===== config.mk =====
export PLATFORM = asap7
export DESIGN_NAME = dmem_arbiter
export DESIGN_NICKNAME = d
export VERILOG_FILES = /design/src/rtl/dmem_arbiter.sv
export SDC_FILE = /design/constraint.sdc
export NUM_CORES = 1
export LEC_CHECK = 0
export BUFFER_PORTS_ARGS = -buffer_cell BUFx3_ASAP7_75t_R
export CORE_MARGIN = 1
export CORE_UTILIZATION = 42
export CORNER = BC
export CTS_CLUSTER_SIZE = 40
export DETAILED_ROUTE_END_ITERATION = 16
export GPL_TIMING_DRIVEN = 0
export PLACE_DENSITY = 0.76
export SLEW_MARGIN = 25
export SYNTH_ARGS = -nofsm -noshare
export SYNTH_HDL_FRONTEND = slang
export SYNTH_SLANG_ARGS = --single-unit

===== constraint.sdc =====
# times in ps, capacitances in fF
create_clock -name clk -period 300 [get_ports clk]
set_clock_uncertainty 20 [all_clocks]
set_input_delay 60 -clock clk [delete_from_list [all_inputs] [get_ports clk]]
set_output_delay 60 -clock clk [all_outputs]
set_load 2 [all_outputs]

===== src/rtl/dmem_arbiter.sv =====
// dmem_arbiter: two-port round-robin arbiter in front of a single-port data
// memory with a combinational read path.
//   clk, reset            : clock, asynchronous active-high reset
//   pX_req/we/lock/a/wd   : requester beat (X = 0 CPU, X = 1 block engine)
//   pX_gnt                : combinational grant; the beat is taken this cycle
//   pX_rvalid/rd/err      : registered response, one cycle after the grant
//   mem_we/a/wd, mem_rd   : dmem pins
// A port that wins with lock=1 keeps ownership for up to MAX_BURST beats.
// After a burst that is cut off by the limit, the other port is preferred.

// Response register for one port. A granted read captures mem_rd. A granted
// out-of-range beat returns 0 with err set. An in-range write is silent.
module dmem_arbiter_rsp (
  input  logic        clk_i,
  input  logic        rst_i,
  input  logic        gnt_i,
  input  logic        we_i,
  input  logic        oob_i,
  input  logic [31:0] mem_rd_i,
  output logic        rvalid_o,
  output logic        err_o,
  output logic [31:0] rd_o
);
  logic        rvalid_q, err_q;
  logic [31:0] rd_q;

  always_ff @(posedge clk_i or posedge rst_i) begin
    if (rst_i) begin
      rvalid_q <= 1'b0;
      err_q    <= 1'b0;
      rd_q     <= '0;
    end else begin
      rvalid_q <= gnt_i && (oob_i || !we_i);
      err_q    <= gnt_i && oob_i;
      if (gnt_i && oob_i)      rd_q <= '0;
      else if (gnt_i && !we_i) rd_q <= mem_rd_i;
    end
  end

  assign rvalid_o = rvalid_q;
  assign err_o    = err_q;
  assign rd_o     = rd_q;
endmodule

module dmem_arbiter #(
  parameter int DEPTH     = 1001,
  parameter int MAX_BURST = 4
) (
  input  logic        clk,
  input  logic        reset,
  input  logic        p0_req,
  input  logic        p1_req,
  input  logic        p0_we,
  input  logic        p1_we,
  input  logic        p0_lock,
  input  logic        p1_lock,
  input  logic [31:0] p0_a,
  input  logic [31:0] p1_a,
  input  logic [31:0] p0_wd,
  input  logic [31:0] p1_wd,
  output logic        p0_gnt,
  output logic        p1_gnt,
  output logic        p0_rvalid,
  output logic        p1_rvalid,
  output logic [31:0] p0_rd,
  output logic [31:0] p1_rd,
  output logic        p0_err,
  output logic        p1_err,
  output logic        mem_we,
  output logic [31:0] mem_a,
  output logic [31:0] mem_wd,
  input  logic [31:0] mem_rd
);
  localparam int          NP      = 2;
  localparam int          CW      = $clog2(MAX_BURST + 1);
  localparam logic [31:0] DEPTH_W = 32'(DEPTH);
  localparam logic [CW-1:0] MAXB  = CW'(MAX_BURST);

  logic [NP-1:0]       req, we, lck, gnt, oob, rvalid, err;
  logic [NP-1:0][31:0] a, wd, rd;

  assign req = {p1_req, p0_req};
  assign we  = {p1_we, p0_we};
  assign lck = {p1_lock, p0_lock};
  assign a   = {p1_a, p0_a};
  assign wd  = {p1_wd, p0_wd};

  logic          rr_q, rr_d, locked_q, locked_d, owner_q, owner_d;
  logic [CW-1:0] cnt_q, cnt_d;
  logic          cont, any_gnt, gsel;

  // Grant selection. A live lock continuation beats round-robin; reset
  // masks every grant so nothing reaches the memory while it is held.
  always_comb begin
    cont    = locked_q && req[owner_q] && lck[owner_q];
    any_gnt = 1'b0;
    gsel    = 1'b0;
    if (!reset) begin
      if (cont) begin
        any_gnt = 1'b1;
        gsel    = owner_q;
      end else if (req[0] && req[1]) begin
        any_gnt = 1'b1;
        gsel    = rr_q;
      end else if (req[0]) begin
        any_gnt = 1'b1;
        gsel    = 1'b0;
      end else if (req[1]) begin
        any_gnt = 1'b1;
        gsel    = 1'b1;
      end
    end
    gnt = '0;
    if (any_gnt) gnt[gsel] = 1'b1;
  end

  for (genvar i = 0; i < NP; i++) begin : g_port
    assign oob[i] = a[i] >= DEPTH_W;
    dmem_arbiter_rsp u_rsp (
      .clk_i    (clk),
      .rst_i    (reset),
      .gnt_i    (gnt[i]),
      .we_i     (we[i]),
      .oob_i    (oob[i]),
      .mem_rd_i (mem_rd),
      .rvalid_o (rvalid[i]),
      .err_o    (err[i]),
      .rd_o     (rd[i])
    );
  end

  // Out-of-range writes are granted and answered with err, but never
  // reach the memory.
  assign mem_we = any_gnt && we[gsel] && !oob[gsel];
  assign mem_a  = any_gnt ? a[gsel]  : '0;
  assign mem_wd = any_gnt ? wd[gsel] : '0;

  // Arbitration state. Continuations leave the pointer alone unless they hit
  // the burst limit, which hands preference to the waiting port. Anything
  // that is not a continuation ends a lock and follows the normal rule.
  always_comb begin
    rr_d     = rr_q;
    locked_d = locked_q;
    owner_d  = owner_q;
    cnt_d    = cnt_q;
    if (cont) begin
      if (cnt_q + 1'b1 == MAXB) begin
        locked_d = 1'b0;
        cnt_d    = '0;
        rr_d     = ~owner_q;
      end else begin
        cnt_d = cnt_q + 1'b1;
      end
    end else begin
      locked_d = 1'b0;
      cnt_d    = '0;
      if (any_gnt) begin
        rr_d = ~gsel;
        if (lck[gsel] && MAX_BURST > 1) begin
          locked_d = 1'b1;
          owner_d  = gsel;
          cnt_d    = CW'(1);
        end
      end
    end
  end

  always_ff @(posedge clk or posedge reset) begin
    if (reset) begin
      rr_q     <= 1'b0;
      locked_q <= 1'b0;
      owner_q  <= 1'b0;
      cnt_q    <= '0;
    end else begin
      rr_q     <= rr_d;
      locked_q <= locked_d;
      owner_q  <= owner_d;
      cnt_q    <= cnt_d;
    end
  end

  assign p0_gnt    = gnt[0];
  assign p1_gnt    = gnt[1];
  assign p0_rvalid = rvalid[0];
  assign p1_rvalid = rvalid[1];
  assign p0_err    = err[0];
  assign p1_err    = err[1];
  assign p0_rd     = rd[0];
  assign p1_rd     = rd[1];
endmodule


==> summary.txt, run 1 <==
Run status
  – Result of the run: finished, violations left
  – Failing checks: negative setup slack

STA
  – Fmax: 2951 MHz
  – Share of the clock period used by the worst path after layout: 113.0%
  – Slew at the pin closest to its max-slew limit: 141.7 ps
  – Post-route minimum period: roughly 340 ps
  – Final hold viol count: 0
  – Final Slew Violations: 0
  – Rel. slew slack: a little under three fifths
  – Worst hold margin: about 2.7 ps
  – # setup viols final: between 60 and 70
  – Least setup slack across all paths after layout: -38.88 ps
  – RSZ-0062 raised after global routing: true

CTS
  – Skew-Pair Late Insertion Delay: 46 ps
  – Clock sink total: 74
  – Clock root buffer master: BUFx4_ASAP7_75t_R
  – Clock tree buffer depth: 2
  – CTS buffer count: 9
  – CTS H-tree depth: 3
  – Clock edge transition at the registers on the reported setup and hold paths: around 18 ps
  – TritonCTS clock tree: built

Finish
  – Share of post-route cells with drive strength above 1: between 60% and 70%
  – Antenna Diode Count: 0
  – Share of the core filled with cells in the final layout: between 60% and 70%
  – Post-layout net count: around 1.1k
  – Most used cells in the layout excluding fill and tap cells: 311 x BUFx3_ASAP7_75t_R, 77 x INVx1_ASAP7_75t_R, 74 x DFFASRHQNx1_ASAP7_75t_R, 74 x TIEHIx1_ASAP7_75t_R, 70 x OR3x1_ASAP7_75t_R
  – Commonest non-fill, non-tap cell in the layout: BUFx3_ASAP7_75t_R
  – Layout Area Growth over Synthesis: 52.82%
  – Filler cell count in the final layout: about 900
  – Post-Layout Inst Area: approximately 100 sq um

Pwr
  – Clock power frac: a little over a quarter
  – Relative contribution of combinational cells to total power: between 40 and 50%
  – Net switching component of the power: 0.3445 mW
  – Register share of total power: roughly 30%
  – Total Power Consumption: between 0.9 and 1 mW
  – Internal power: 0.6303 mW
  – Power per Cell Area: roughly 9300 nW/um^2
  – Net switching fraction of the power: between 30 and 40%
  – Static Leak: between 60 and 70 nW
  – IR Drop Worst-Case VDD: 0.002882 V

Die
  – Initial standard-cell utilization of the core: 42.48%
  – Die footprint: 218.7 sq um
  – Die X-Extent: around 15 um
  – Site Rows: 47
  – Boundary Pins: 303
  – Die height: around 15 um
  – Core region area: ~160 sq um

Global routing
  – First-pass GRT wire length: approximately 3500 um
  – Remaining Overflow, GRT: 0
  – Combined global-route utilization of all metal layers: between 10% and 20%
  – Vias in the first global route: roughly 6.7k
  – Maximum number of pins on one net before global-route repair: a little under 80

Place
  – DP Worst Slack: -50.90 ps
  – GPL Wtd Cong: 0.6303
  – Port-buffer cells: approximately 300
  – Detail Placement HPWL: 1912 um
  – Placed inst area: ~100 sq um

Synth
  – Mean instance size in the synthesized netlist: between 0.1 and 0.15 sq um
  – Share of flip-flops with an asynchronous set or reset after synthesis: 100.0%
  – Cell type contributing the most total cell area after synthesis: DFFASRHQNx1_ASAP7_75t_R
  – Sequential fraction of the synthesis area: between 40% and 50%
  – Share of the synthesized area in the top cell type: 40.83%
  – Top FF cell, synth: DFFASRHQNx1_ASAP7_75t_R
  – Synth warnings: 1
  – Leading cell types by total area after synthesis: DFFASRHQNx1_ASAP7_75t_R 41%, OA211x2_ASAP7_75t_R 12%, OR3x1_ASAP7_75t_R 8.9%
  – Number of different library cells in the post-synthesis netlist: 32
  – Synthesized netlist cell count: between 500 and 600
  – Area of the mapped netlist: 68.70 sq um
  – Number of synthesized register bits: between 70 and 80

Routing
  – Detailed-route vias per instance: approximately 6.8
  – Total length of routed M3 wires: around 1000 um
  – Number of routed nets with antenna violations: 0
  – Wire length the detailed router placed on M2: between 600 and 700 um
  – DRC Markers: 0
  – Count of routing violations after the opening detailed-route iteration: roughly 180
  – Via count of the routed design: approximately 6.9k
  – 1st-pass router iterations: 4
  – Post-detailed-route wirelength per cell: 2.304 um
  – Routed wire length: between 2000 and 2500 um
  – DR WL M4: around 460 um

Worst setup path
  – Capture instance of the worst register-to-register path: g_port[1].u_rsp.rd_o[9]
  – Setup Crit Path Kind: register to output pin
  – Cell Chain, Critical Path: NAND3x1 > OA211x2 > NOR2x2 > BUFx6f > BUFx6f > OR3x1 > OA211x2 > BUFx3
  – Worst stage delay on the critical path: between 50 and 60 ps
  – Slowest CP cell: DFFASRHQNx1_ASAP7_75t_R
  – R2R cell count: 9
  – Reg2Reg Launch Point: owner_q
  – Data required time of the critical path: roughly 220 ps
  – Critical path fanouts, max: 10
  – Critical path launch point: owner_q
  – Slack of the worst reg-to-reg path: about 51 ps
  – Critical path arrival: around 260 ps
  – Worst Setup End Kind: output pin
  – Setup crit start kind: register

Flow run
  – Maximum capacitance violations: 0

Worst hold path
  – Hold wc startpoint: mem_rd[7]
  – Number of instances on the worst hold path: 2
  – Worst hold path endpoint: g_port[0].u_rsp.rd_o[7]
  – Worst hold path type: input port to register
-- synth_stat cells (all sizes together), types with 4 or more instances --
library cell / number
DFFASRHQN: 74
INV: 80
OA21: 38
OR3: 70
OR4: 10
NAND2: 4
OA211: 69
BUF: 44
AND2: 34
NOR2: 35
AO22: 33
-- metal layers --
layer  vias to the layer above  share of wire (%)  global-route usage, %
M1                        2522                  -                      -
M5                           4                7.2                  5.611
M3                         643                 44                  24.14
M6                           0                  0                      0
M4                         167                 20                  10.32
M7                           -                  0                      0
M2                        3526                 28                  23.64
-- kinds of logic after synthesis --
group,Yosys count,synth area share [%]
DFF,74,40.83
buffers and inverters,124,10.61
other,1,0.06367
xor gates and xnor gates,1,0.2334
and+or+nand+nor,165,22.05
AOI/OAI and AO/OA,150,26.21
-- stage by stage --
stage	instances	TNS, ps
3_5_place_dp	984	-3858
5_1_grt	1014	-2638
6_report	1014	-2246
4_1_cts	1007	-2490
2_1_floorplan	588	0
3_3_place_gp	984	-3728
-- repair_timing --
action | 4_1_cts | 5_1_grt
setup endpoints to repair | 66 | 67
hold buffers | 0 | 6
gates resized for setup | 24 | 7
pin swaps | 10 | 7
endpoints found under the hold margin | 0 | 6
cloned | 2 | 0
setup buffers | 5 | 1
-- cell type report --
type | count | area, sq um | area share [%]
tap | 94 | 2.741 | 2.611
sequential | 74 | 28.05 | 26.72
timing repair buffer | 316 | 27.70 | 26.39
tie | 74 | 3.237 | 3.083
clock buffer | 13 | 1.473 | 1.403
multi-input combinational | 316 | 33.45 | 31.86
clock inverter | 3 | 0.2479 | 0.2361
buffer | 44 | 4.505 | 4.291
inverter | 80 | 3.587 | 3.416
-- state kept, by name, indices dropped and copies added (netlist names) --
name / count
rr_q: 1
g_port.u_rsp.rvalid_o: 2
locked_q: 1
cnt_q: 3
g_port.u_rsp.rd_o: 64
g_port.u_rsp.err_o: 2
owner_q: 1
-- power by group through the flow --
stage | Clock, mW | Combinational [mW] | Sequential, mW
after floorplan | 0 | 0.228 | 0.291
after global placement | 0 | 0.403 | 0.293
after detailed placement | 0 | 0.406 | 0.293
after CTS | 0.256 | 0.427 | 0.287
after global routing | 0.268 | 0.449 | 0.288
final | 0.255 | 0.433 | 0.287
-- worst max-delay path, delay by kind of cell (launching register included) --
kind / cells / cell delay [ps]
AND/OR/NAND/NOR: 3 / 52
AO/OA/AOI/OAI: 2 / 54
buffers and inverters: 3 / 50
flip-flops: 1 / 53
-- worst max-delay path by stage --
stage          cells after the start    endpoint  slack, ps
2_1_floorplan                      5   mem_a[10]          4
5_1_grt                            8   mem_wd[6]        -44
3_3_place_gp                       7   mem_wd[1]        -50
6_report                           8   mem_wd[6]        -39
4_1_cts                            8  mem_wd[12]        -42
3_5_place_dp                       7   mem_wd[1]        -51
No activity file was read; power rests on OpenSTA's default activity.
==> inputs of run 2 (changes only) <==
REMOVE_ABC_BUFFERS = 1   (was default)
==> run 2 against run 1 <==
  * The run still ends with negative setup slack unresolved
  * Register-to-register slack got worse by 42 ps
  * Sequential power about the same
  * Global-route usage is 0.84 points higher
  * Clock power is 6% higher
  * Critical path type unchanged
==> summary.txt, run 2 (synthesis gave the netlist of run 1 again) <==
Worst hold path
  – Worst hold path type: input port to register

STA
  – RSZ-0062 raised after global routing: true
  – # setup viols final: 67 (+1.5%)
  – Setup tns final: -1883 ps (+362.7 ps)
  – Post-route minimum period: 331.6 ps (-7.276 ps)
  – Final Slew Violations: 0 (unchanged)
  – Slew at the pin closest to its max-slew limit: 104.0 ps (-37.63 ps)
  – Rel. slew slack: 67.49% (+12 points)
  – Share of the clock period used by the worst path after layout: 110.5% (-2.4 points)
  – Final hold viol count: 0 (unchanged)
  – Least setup slack across all paths after layout: -31.60 ps (+7.276 ps)
  – Fmax: 3016 MHz (+2.2%)

Finish
  – Post-layout net count: 1,080 (-0.28%)
  – Share of post-route cells with drive strength above 1: 60.81% (-0.28 points)
  – Most used cells in the layout excluding fill and tap cells: 297 x BUFx3_ASAP7_75t_R, 77 x INVx1_ASAP7_75t_R, 74 x DFFASRHQNx1_ASAP7_75t_R, 74 x TIEHIx1_ASAP7_75t_R, 72 x OA211x2_ASAP7_75t_R
  – Post-Layout Inst Area: 107.4 sq um (+2.3%)
  – Antenna Diode Count: 0 (unchanged)
  – Max FFs per register: 64 (unchanged)
  – Commonest non-fill, non-tap cell in the layout: BUFx3_ASAP7_75t_R
  – Filler cell count in the final layout: 863 (-4.2%)
  – Layout Area Growth over Synthesis: 56.30%

Worst setup path
  – Data required time of the critical path: 220 ps (about the same)
  – Worst Setup End Kind: output pin
  – Critical path arrival: 252 ps (-7 ps)
  – Reg2Reg Launch Point: locked_q
  – R2R cell count: 8 (-1)
  – Capture instance of the worst register-to-register path: g_port[0].u_rsp.rd_o[14]
  – Critical path launch point: owner_q
  – Setup Crit Path Kind: register to output pin
  – Critical path fanouts, max: 8 (-2)
  – Setup crit start kind: register
  – Slack of the worst reg-to-reg path: 8 ps (-42 ps)
  – End of the critical path: mem_wd[12]

CTS
  – CTS buffer count: 9 (unchanged)
  – Skew-Pair Late Insertion Delay: 46 ps (about the same)
  – TritonCTS clock tree: built
  – CTS H-tree depth: 3 (unchanged)
  – Clock tree buffer depth: 2 (unchanged)
  – Clock root buffer master: BUFx4_ASAP7_75t_R
  – Clock sink total: 74 (unchanged)
  – Clock edge transition at the registers on the reported setup and hold paths: 19 ps (about the same)

Run status
  – Result of the run: finished, violations left
  – Failing checks: negative setup slack

Die
  – Core region area: 161.7 sq um (unchanged)
  – Die X-Extent: 14.79 um (unchanged)
  – Die height: 14.79 um (unchanged)
  – Initial standard-cell utilization of the core: 42.48% (unchanged)
  – Boundary Pins: 303 (unchanged)
  – Site Rows: 47 (unchanged)
  – Die footprint: 218.7 sq um (unchanged)

Global routing
  – Remaining Overflow, GRT: 0 (unchanged)
  – Vias in the first global route: 6,906 (+3.0%)
  – Maximum number of pins on one net before global-route repair: 66 (-16%)
  – Combined global-route utilization of all metal layers: 13.69% (+0.84 points)
  – First-pass GRT wire length: 3706 um (+6.0%)

Routing
  – 1st-pass router iterations: 4 (unchanged)
  – Post-detailed-route wirelength per cell: 2.542 um (+10%)
  – Count of routing violations after the opening detailed-route iteration: 126 (-29%)
  – Detailed-route vias per instance: 7.200 (+6.4%)
  – Via count of the routed design: 7,272 (+6.0%)
  – Number of routed nets with antenna violations: 0 (unchanged)
  – DRC Markers: 0 (unchanged)
  – Routed wire length: 2567 um (+9.9%)

Place
  – Port-buffer cells: 302 (unchanged)
  – GPL Wtd Cong: 0.6346 (+0.68%)
  – Detail Placement HPWL: 1725 um (-9.8%)
  – Placed inst area: 98.21 sq um (-2.8%)

Pwr
  – Total Power Consumption: 1.017 mW (+4.3%)
  – Power per Cell Area: 9471 nW/um^2 (+2.0%)
  – Net switching component of the power: 0.3625 mW (+5.2%)
  – Clock power frac: 26.7% (+0.6 points)
  – Register share of total power: 28.2% (-1.2 points)
  – Static Leak: 65.00 nW (+5.0%)
  – Net switching fraction of the power: 35.64% (+0.31 points)
  – Internal power: 0.6545 mW (+3.8%)
  – IR Drop Worst-Case VDD: 0.002795 V (-3.0%)
  – Relative contribution of combinational cells to total power: 45.2% (+0.7 points)

Flow run
  – Maximum capacitance violations: 0 (unchanged)
## run 2: cell types whose count changed in the layout (fill, tap and decap cells not counted), sizes merged
cell	before	now
BUF	373	350
OA21	38	42
OAI21	2	3
NOR2	35	44
OR2	2	4
OA211	69	72
## run 2: worst min path at each step
stage	startpoint	to	cells after the start
final	mem_rd[12]	g_port[0].u_rsp.rd_o[12]	2
after global placement	g_port[0].u_rsp.rd_o[24]	g_port[0].u_rsp.rd_o[24]	2
after CTS	mem_rd[3]	g_port[0].u_rsp.rd_o[3]	2
after detailed placement	g_port[0].u_rsp.rd_o[24]	g_port[0].u_rsp.rd_o[24]	2
after global routing	mem_rd[12]	g_port[0].u_rsp.rd_o[12]	2
after floorplan	rr_q	rr_q	2
## run 2: what timing repair did
| item | in CTS | in global routing |
|---|---|---|
| endpoints found under the setup margin | 136 | 90 |
| endpoints found under the hold margin | 0 | 8 |
| resized for setup | 41 | 15 |
| gates cloned | 17 | 3 |
| hold buffers | 0 | 8 |
| setup buffers | 21 | 5 |
| pin swaps | 39 | 31 |
## run 2: worst max-delay path, cell delays in order, from the launching register on
cell	delay, ps
DFFASRHQNx1_ASAP7_75t_R	53
NAND3x1_ASAP7_75t_R	16
OA211x2_ASAP7_75t_R	27
BUFx6f_ASAP7_75t_R	21
NOR2x2_ASAP7_75t_R	20
OR3x1_ASAP7_75t_R	23
OA211x2_ASAP7_75t_R	27
BUFx6f_ASAP7_75t_R	14
## run 2: metal layers
metal | vias up | wire, um | track usage [%]
M1 | 2545 | - | -
M2 | 3816 | 775 | 27.00
M3 | 755 | 1168 | 26.46
M4 | 154 | 474 | 9.265
M5 | 2 | 146 | 4.689
M6 | 0 | 2 | 0
M7 | - | 0 | 0
## run 2: cell type report
type                    count  area [sq um]  share of cell area, %
clock buffers              12         1.560                  1.453
clock inverters             3        0.2479                 0.2308
inverters                  80         3.601                  3.354
multi-input cells         335         36.07                  33.59
flip-flops and latches     74         28.05                  26.12
well taps                  94         2.741                  2.553
tie cells                  74         3.237                  3.014
repair buffers            338         31.87                  29.68
## run 2: metrics by stage
stage	hold WS, ps	utilization (%)	worst slack (ps)	instances
final	2.818	66.40	-31.60	1010
after global routing	0.004545	66.40	-38.79	1010
after CTS	1.371	65.17	-29.69	995
after detailed placement	28.35	60.73	-190.6	943
after global placement	28.53	60.17	-245.1	940
after floorplan	27.74	-	-100.6	544
## run 2: power by group through the flow
stage               clock [mW]  sequential (mW)  combinational, mW
finish                   0.271            0.286              0.459
global route             0.282            0.288              0.473
CTS                      0.273            0.286              0.442
detailed placement           0            0.293              0.395
global placement             0            0.293              0.389
floorplan                    0            0.291              0.208
==> inputs of run 3 (changes only) <==
--- a/config.mk
+++ b/config.mk
@@ -9,3 +9,3 @@
 export CORE_MARGIN = 1
-export CORE_UTILIZATION = 42
+export CORE_UTILIZATION = 35
 export CORNER = BC
@@ -14,3 +14,4 @@
 export GPL_TIMING_DRIVEN = 0
-export PLACE_DENSITY = 0.76
+export MAX_ROUTING_LAYER = M5
+export PLACE_DENSITY = 0.65
 export REMOVE_ABC_BUFFERS = 1
==> constraint.sdc (replaced) <==
# times in ps, capacitances in fF
create_clock -name clk -period 300 [get_ports clk]
set_clock_uncertainty 20 [all_clocks]
set_input_delay 0 -clock clk [delete_from_list [all_inputs] [get_ports clk]]
set_output_delay 0 -clock clk [all_outputs]
set_load 2 [all_outputs]
==> run 3 against run 2 <==
  * The run now ends clean
  * Non-clock buffer count increased by 158
  * Design area increased by 7.5%
  * Global-route usage increased by 2.9 points
  * Utilization fell by 6.2 points
  * Total power up 1.6%
  * Fmax grew 11%
  * Worst setup slack improved by 33 ps
  * Largest power group unchanged
==> summary.txt, run 3 (synthesis gave the netlist of run 1 again) <==
CTS
  – CTS buffer count: 9 (unchanged)
  – TritonCTS clock tree: built
  – Skew-Pair Late Insertion Delay: 46 ps (about the same)
  – Clock edge transition at the registers on the reported setup and hold paths: 19 ps (about the same)
  – Clock root buffer master: BUFx4_ASAP7_75t_R
  – Clock sink total: 74 (unchanged)
  – Clock tree buffer depth: 2 (unchanged)
  – CTS H-tree depth: 3 (unchanged)

Global routing
  – First-pass GRT wire length: 4148 um (+12%)
  – Combined global-route utilization of all metal layers: 16.54% (+2.9 points)
  – Vias in the first global route: 7,599 (+10%)
  – Maximum number of pins on one net before global-route repair: 66 (unchanged)
  – Remaining Overflow, GRT: 0 (unchanged)

Finish
  – Layout Area Growth over Synthesis: 67.98%
  – Post-layout net count: 1,227 (+14%)
  – Share of the core filled with cells in the final layout: 60.15% (-6.2 points)
  – Max FFs per register: 64 (unchanged)
  – Most used cells in the layout excluding fill and tap cells: 304 x BUFx3_ASAP7_75t_R, 190 x BUFx2_ASAP7_75t_R, 77 x INVx1_ASAP7_75t_R, 74 x DFFASRHQNx1_ASAP7_75t_R, 74 x TIEHIx1_ASAP7_75t_R
  – Antenna Diode Count: 0 (unchanged)
  – Commonest non-fill, non-tap cell in the layout: BUFx3_ASAP7_75t_R
  – Share of post-route cells with drive strength above 1: 66.17% (+5.4 points)
  – Post-Layout Inst Area: 115.4 sq um (+7.5%)

Die
  – Boundary Pins: 303 (unchanged)
  – Core region area: 191.8 sq um (+19%)
  – Initial standard-cell utilization of the core: 35.81% (-6.7 points)
  – Die height: 16.01 um (+8.3%)
  – Die X-Extent: 16.01 um (+8.3%)
  – Site Rows: 51 (+8.5%)
  – Die footprint: 256.3 sq um (+17%)

Worst setup path
  – Critical path arrival: 279 ps (+27 ps)
  – Data required time of the critical path: 280 ps (+60 ps)
  – Worst Setup End Kind: output pin
  – Slack of the worst reg-to-reg path: 4 ps (-5 ps)
  – Reg2Reg Launch Point: owner_q
  – Worst stage delay on the critical path: 54 ps (about the same)
  – Cell Chain, Critical Path: INVx2 > AND4x2 > NOR2x2 > OR3x1 > OA211x2 > BUFx3
  – Setup crit start kind: register
  – Kind of cell adding the most delay to the critical path: simple AND/OR/NAND/NOR gates
  – R2R cell count: 5 (-3)
  – Slowest CP cell: DFFASRHQNx1_ASAP7_75t_R
  – Critical path fanouts, max: 33 (+25)
  – Setup Crit Path Kind: register to output pin
  – Capture instance of the worst register-to-register path: g_port[0].u_rsp.rd_o[12]
  – Buffering stage count on the worst path with inverters included: 2 (unchanged)

Routing
  – DR WL M4: 488 um (+3.0%)
  – Routed wire length: 2751 um (+7.2%)
  – Number of routed nets with antenna violations: 0 (unchanged)
  – DRC Markers: 0 (unchanged)
  – Highest metal layer with signal wires: M5
  – Total length of routed M3 wires: 1287 um (+10%)
  – Via count of the routed design: 7,763 (+6.8%)
  – 1st-pass router iterations: 4 (unchanged)
  – Post-detailed-route wirelength per cell: 2.359 um (-7.2%)
  – Count of routing violations after the opening detailed-route iteration: 190 (+51%)
  – Detailed-route vias per instance: 6.658 (-7.5%)
  – Wire length the detailed router placed on M2: 847 um (+9.3%)

Worst hold path
  – Number of instances on the worst hold path: 7 (+5)
  – Worst hold path type: input port to register
  – Worst hold path endpoint: g_port[0].u_rsp.rd_o[20]
  – Hold wc startpoint: mem_rd[20]

Place
  – Placed inst area: 98.24 sq um (about the same)
  – GPL Wtd Cong: 0.7065 (+11%)
  – Detail Placement HPWL: 1772 um (+2.7%)
  – Port-buffer cells: 302 (unchanged)

Pwr
  – Static Leak: 67.24 nW (+3.4%)
  – IR Drop Worst-Case VDD: 0.002879 V (+3.0%)
  – Power per Cell Area: 8958 nW/um^2 (-5.4%)

STA
  – Fmax: 3344 MHz (+11%)
  – Worst hold margin: 3.172 ps (+0.3540 ps)
  – Final Slew Violations: 0 (unchanged)
  – Share of the clock period used by the worst path after layout: 99.67% (-11 points)
  – # setup viols final: 0 (-100%)
  – Slew at the pin closest to its max-slew limit: 130.1 ps (+26.11 ps)
  – RSZ-0062 raised after global routing: true
  – Rel. slew slack: 59.33% (-8.2 points)
  – Post-route minimum period: 299.0 ps (-32.60 ps)
  – Final hold viol count: 0 (unchanged)

Flow run
  – Maximum capacitance violations: 0 (unchanged)

Run status
  – Result of the run: finished clean
run 3: layer usage:
layer,up-vias,track usage [%]
M1,2826,-
M2,4036,24.73
M3,755,25.01
M4,146,8.650
M5,0,4.128
M6,0,-
M7,-,-
run 3: worst max path at each step:
stage               slack (ps)  cells after the start                  endpoint  startpoint
floorplan                  -41                      5   g_port[1].u_rsp.rd_o[0]       reset
finish                       1                      6                 mem_a[22]     owner_q
detailed placement        -156                      7  g_port[1].u_rsp.rd_o[27]       reset
CTS                          4                      8                    mem_we     owner_q
global placement          -196                      6  g_port[1].u_rsp.rd_o[21]       reset
global route                -6                      6                 mem_a[13]     owner_q
run 3: worst register-to-register path, stage by stage, from the launching register on:
cell and delay (ps):
DFFASRHQNx1_ASAP7_75t_R 53, NAND3x1_ASAP7_75t_R 12, OA211x2_ASAP7_75t_R 37, NOR2x2_ASAP7_75t_R 45
AND5x2_ASAP7_75t_R 78, AO22x2_ASAP7_75t_R 37
run 3: area by class of cell:
| class | count | area (sq um) |
|---|---|---|
| fill | 975 | 76.44 |
| timing repair buffer | 496 | 41.23 |
| multi-input combinational | 324 | 34.42 |
| sequential | 74 | 28.05 |
| inverter | 80 | 3.572 |
| tie | 74 | 3.237 |
| tap | 102 | 2.974 |
| clock buffer | 14 | 1.706 |
| clock inverter | 2 | 0.2041 |
run 3: metrics by stage:
step | power [mW] | worst slack (ps) | cells | TNS, ps
3_3_place_gp | 0.6856 | -195.6 | 948 | -14525
5_1_grt | 1.064 | -5.704 | 1166 | -107.7
6_report | 1.034 | 0.9973 | 1166 | 0
4_1_cts | 1.032 | 3.917 | 1166 | 0
2_1_floorplan | 0.4991 | -40.60 | 544 | -2399
3_5_place_dp | 0.6894 | -155.8 | 950 | -9132
run 3: report_power, final:
part           internal (mW)  switching (mW)  leakage, nW  total (mW)
logic                  0.260           0.207         58.1       0.466
clock network          0.145           0.135         1.54       0.280
registers              0.265          0.0221         7.59       0.287
total                  0.670           0.364         67.2        1.03
run 3: repair_timing:
action	CTS	global route
hold endpoints to repair	79	0
gates cloned	8	0
setup buffers	4	0
hold buffers	188	0
setup endpoints to repair	131	102
resized for setup	5	2
pin swaps	5	3
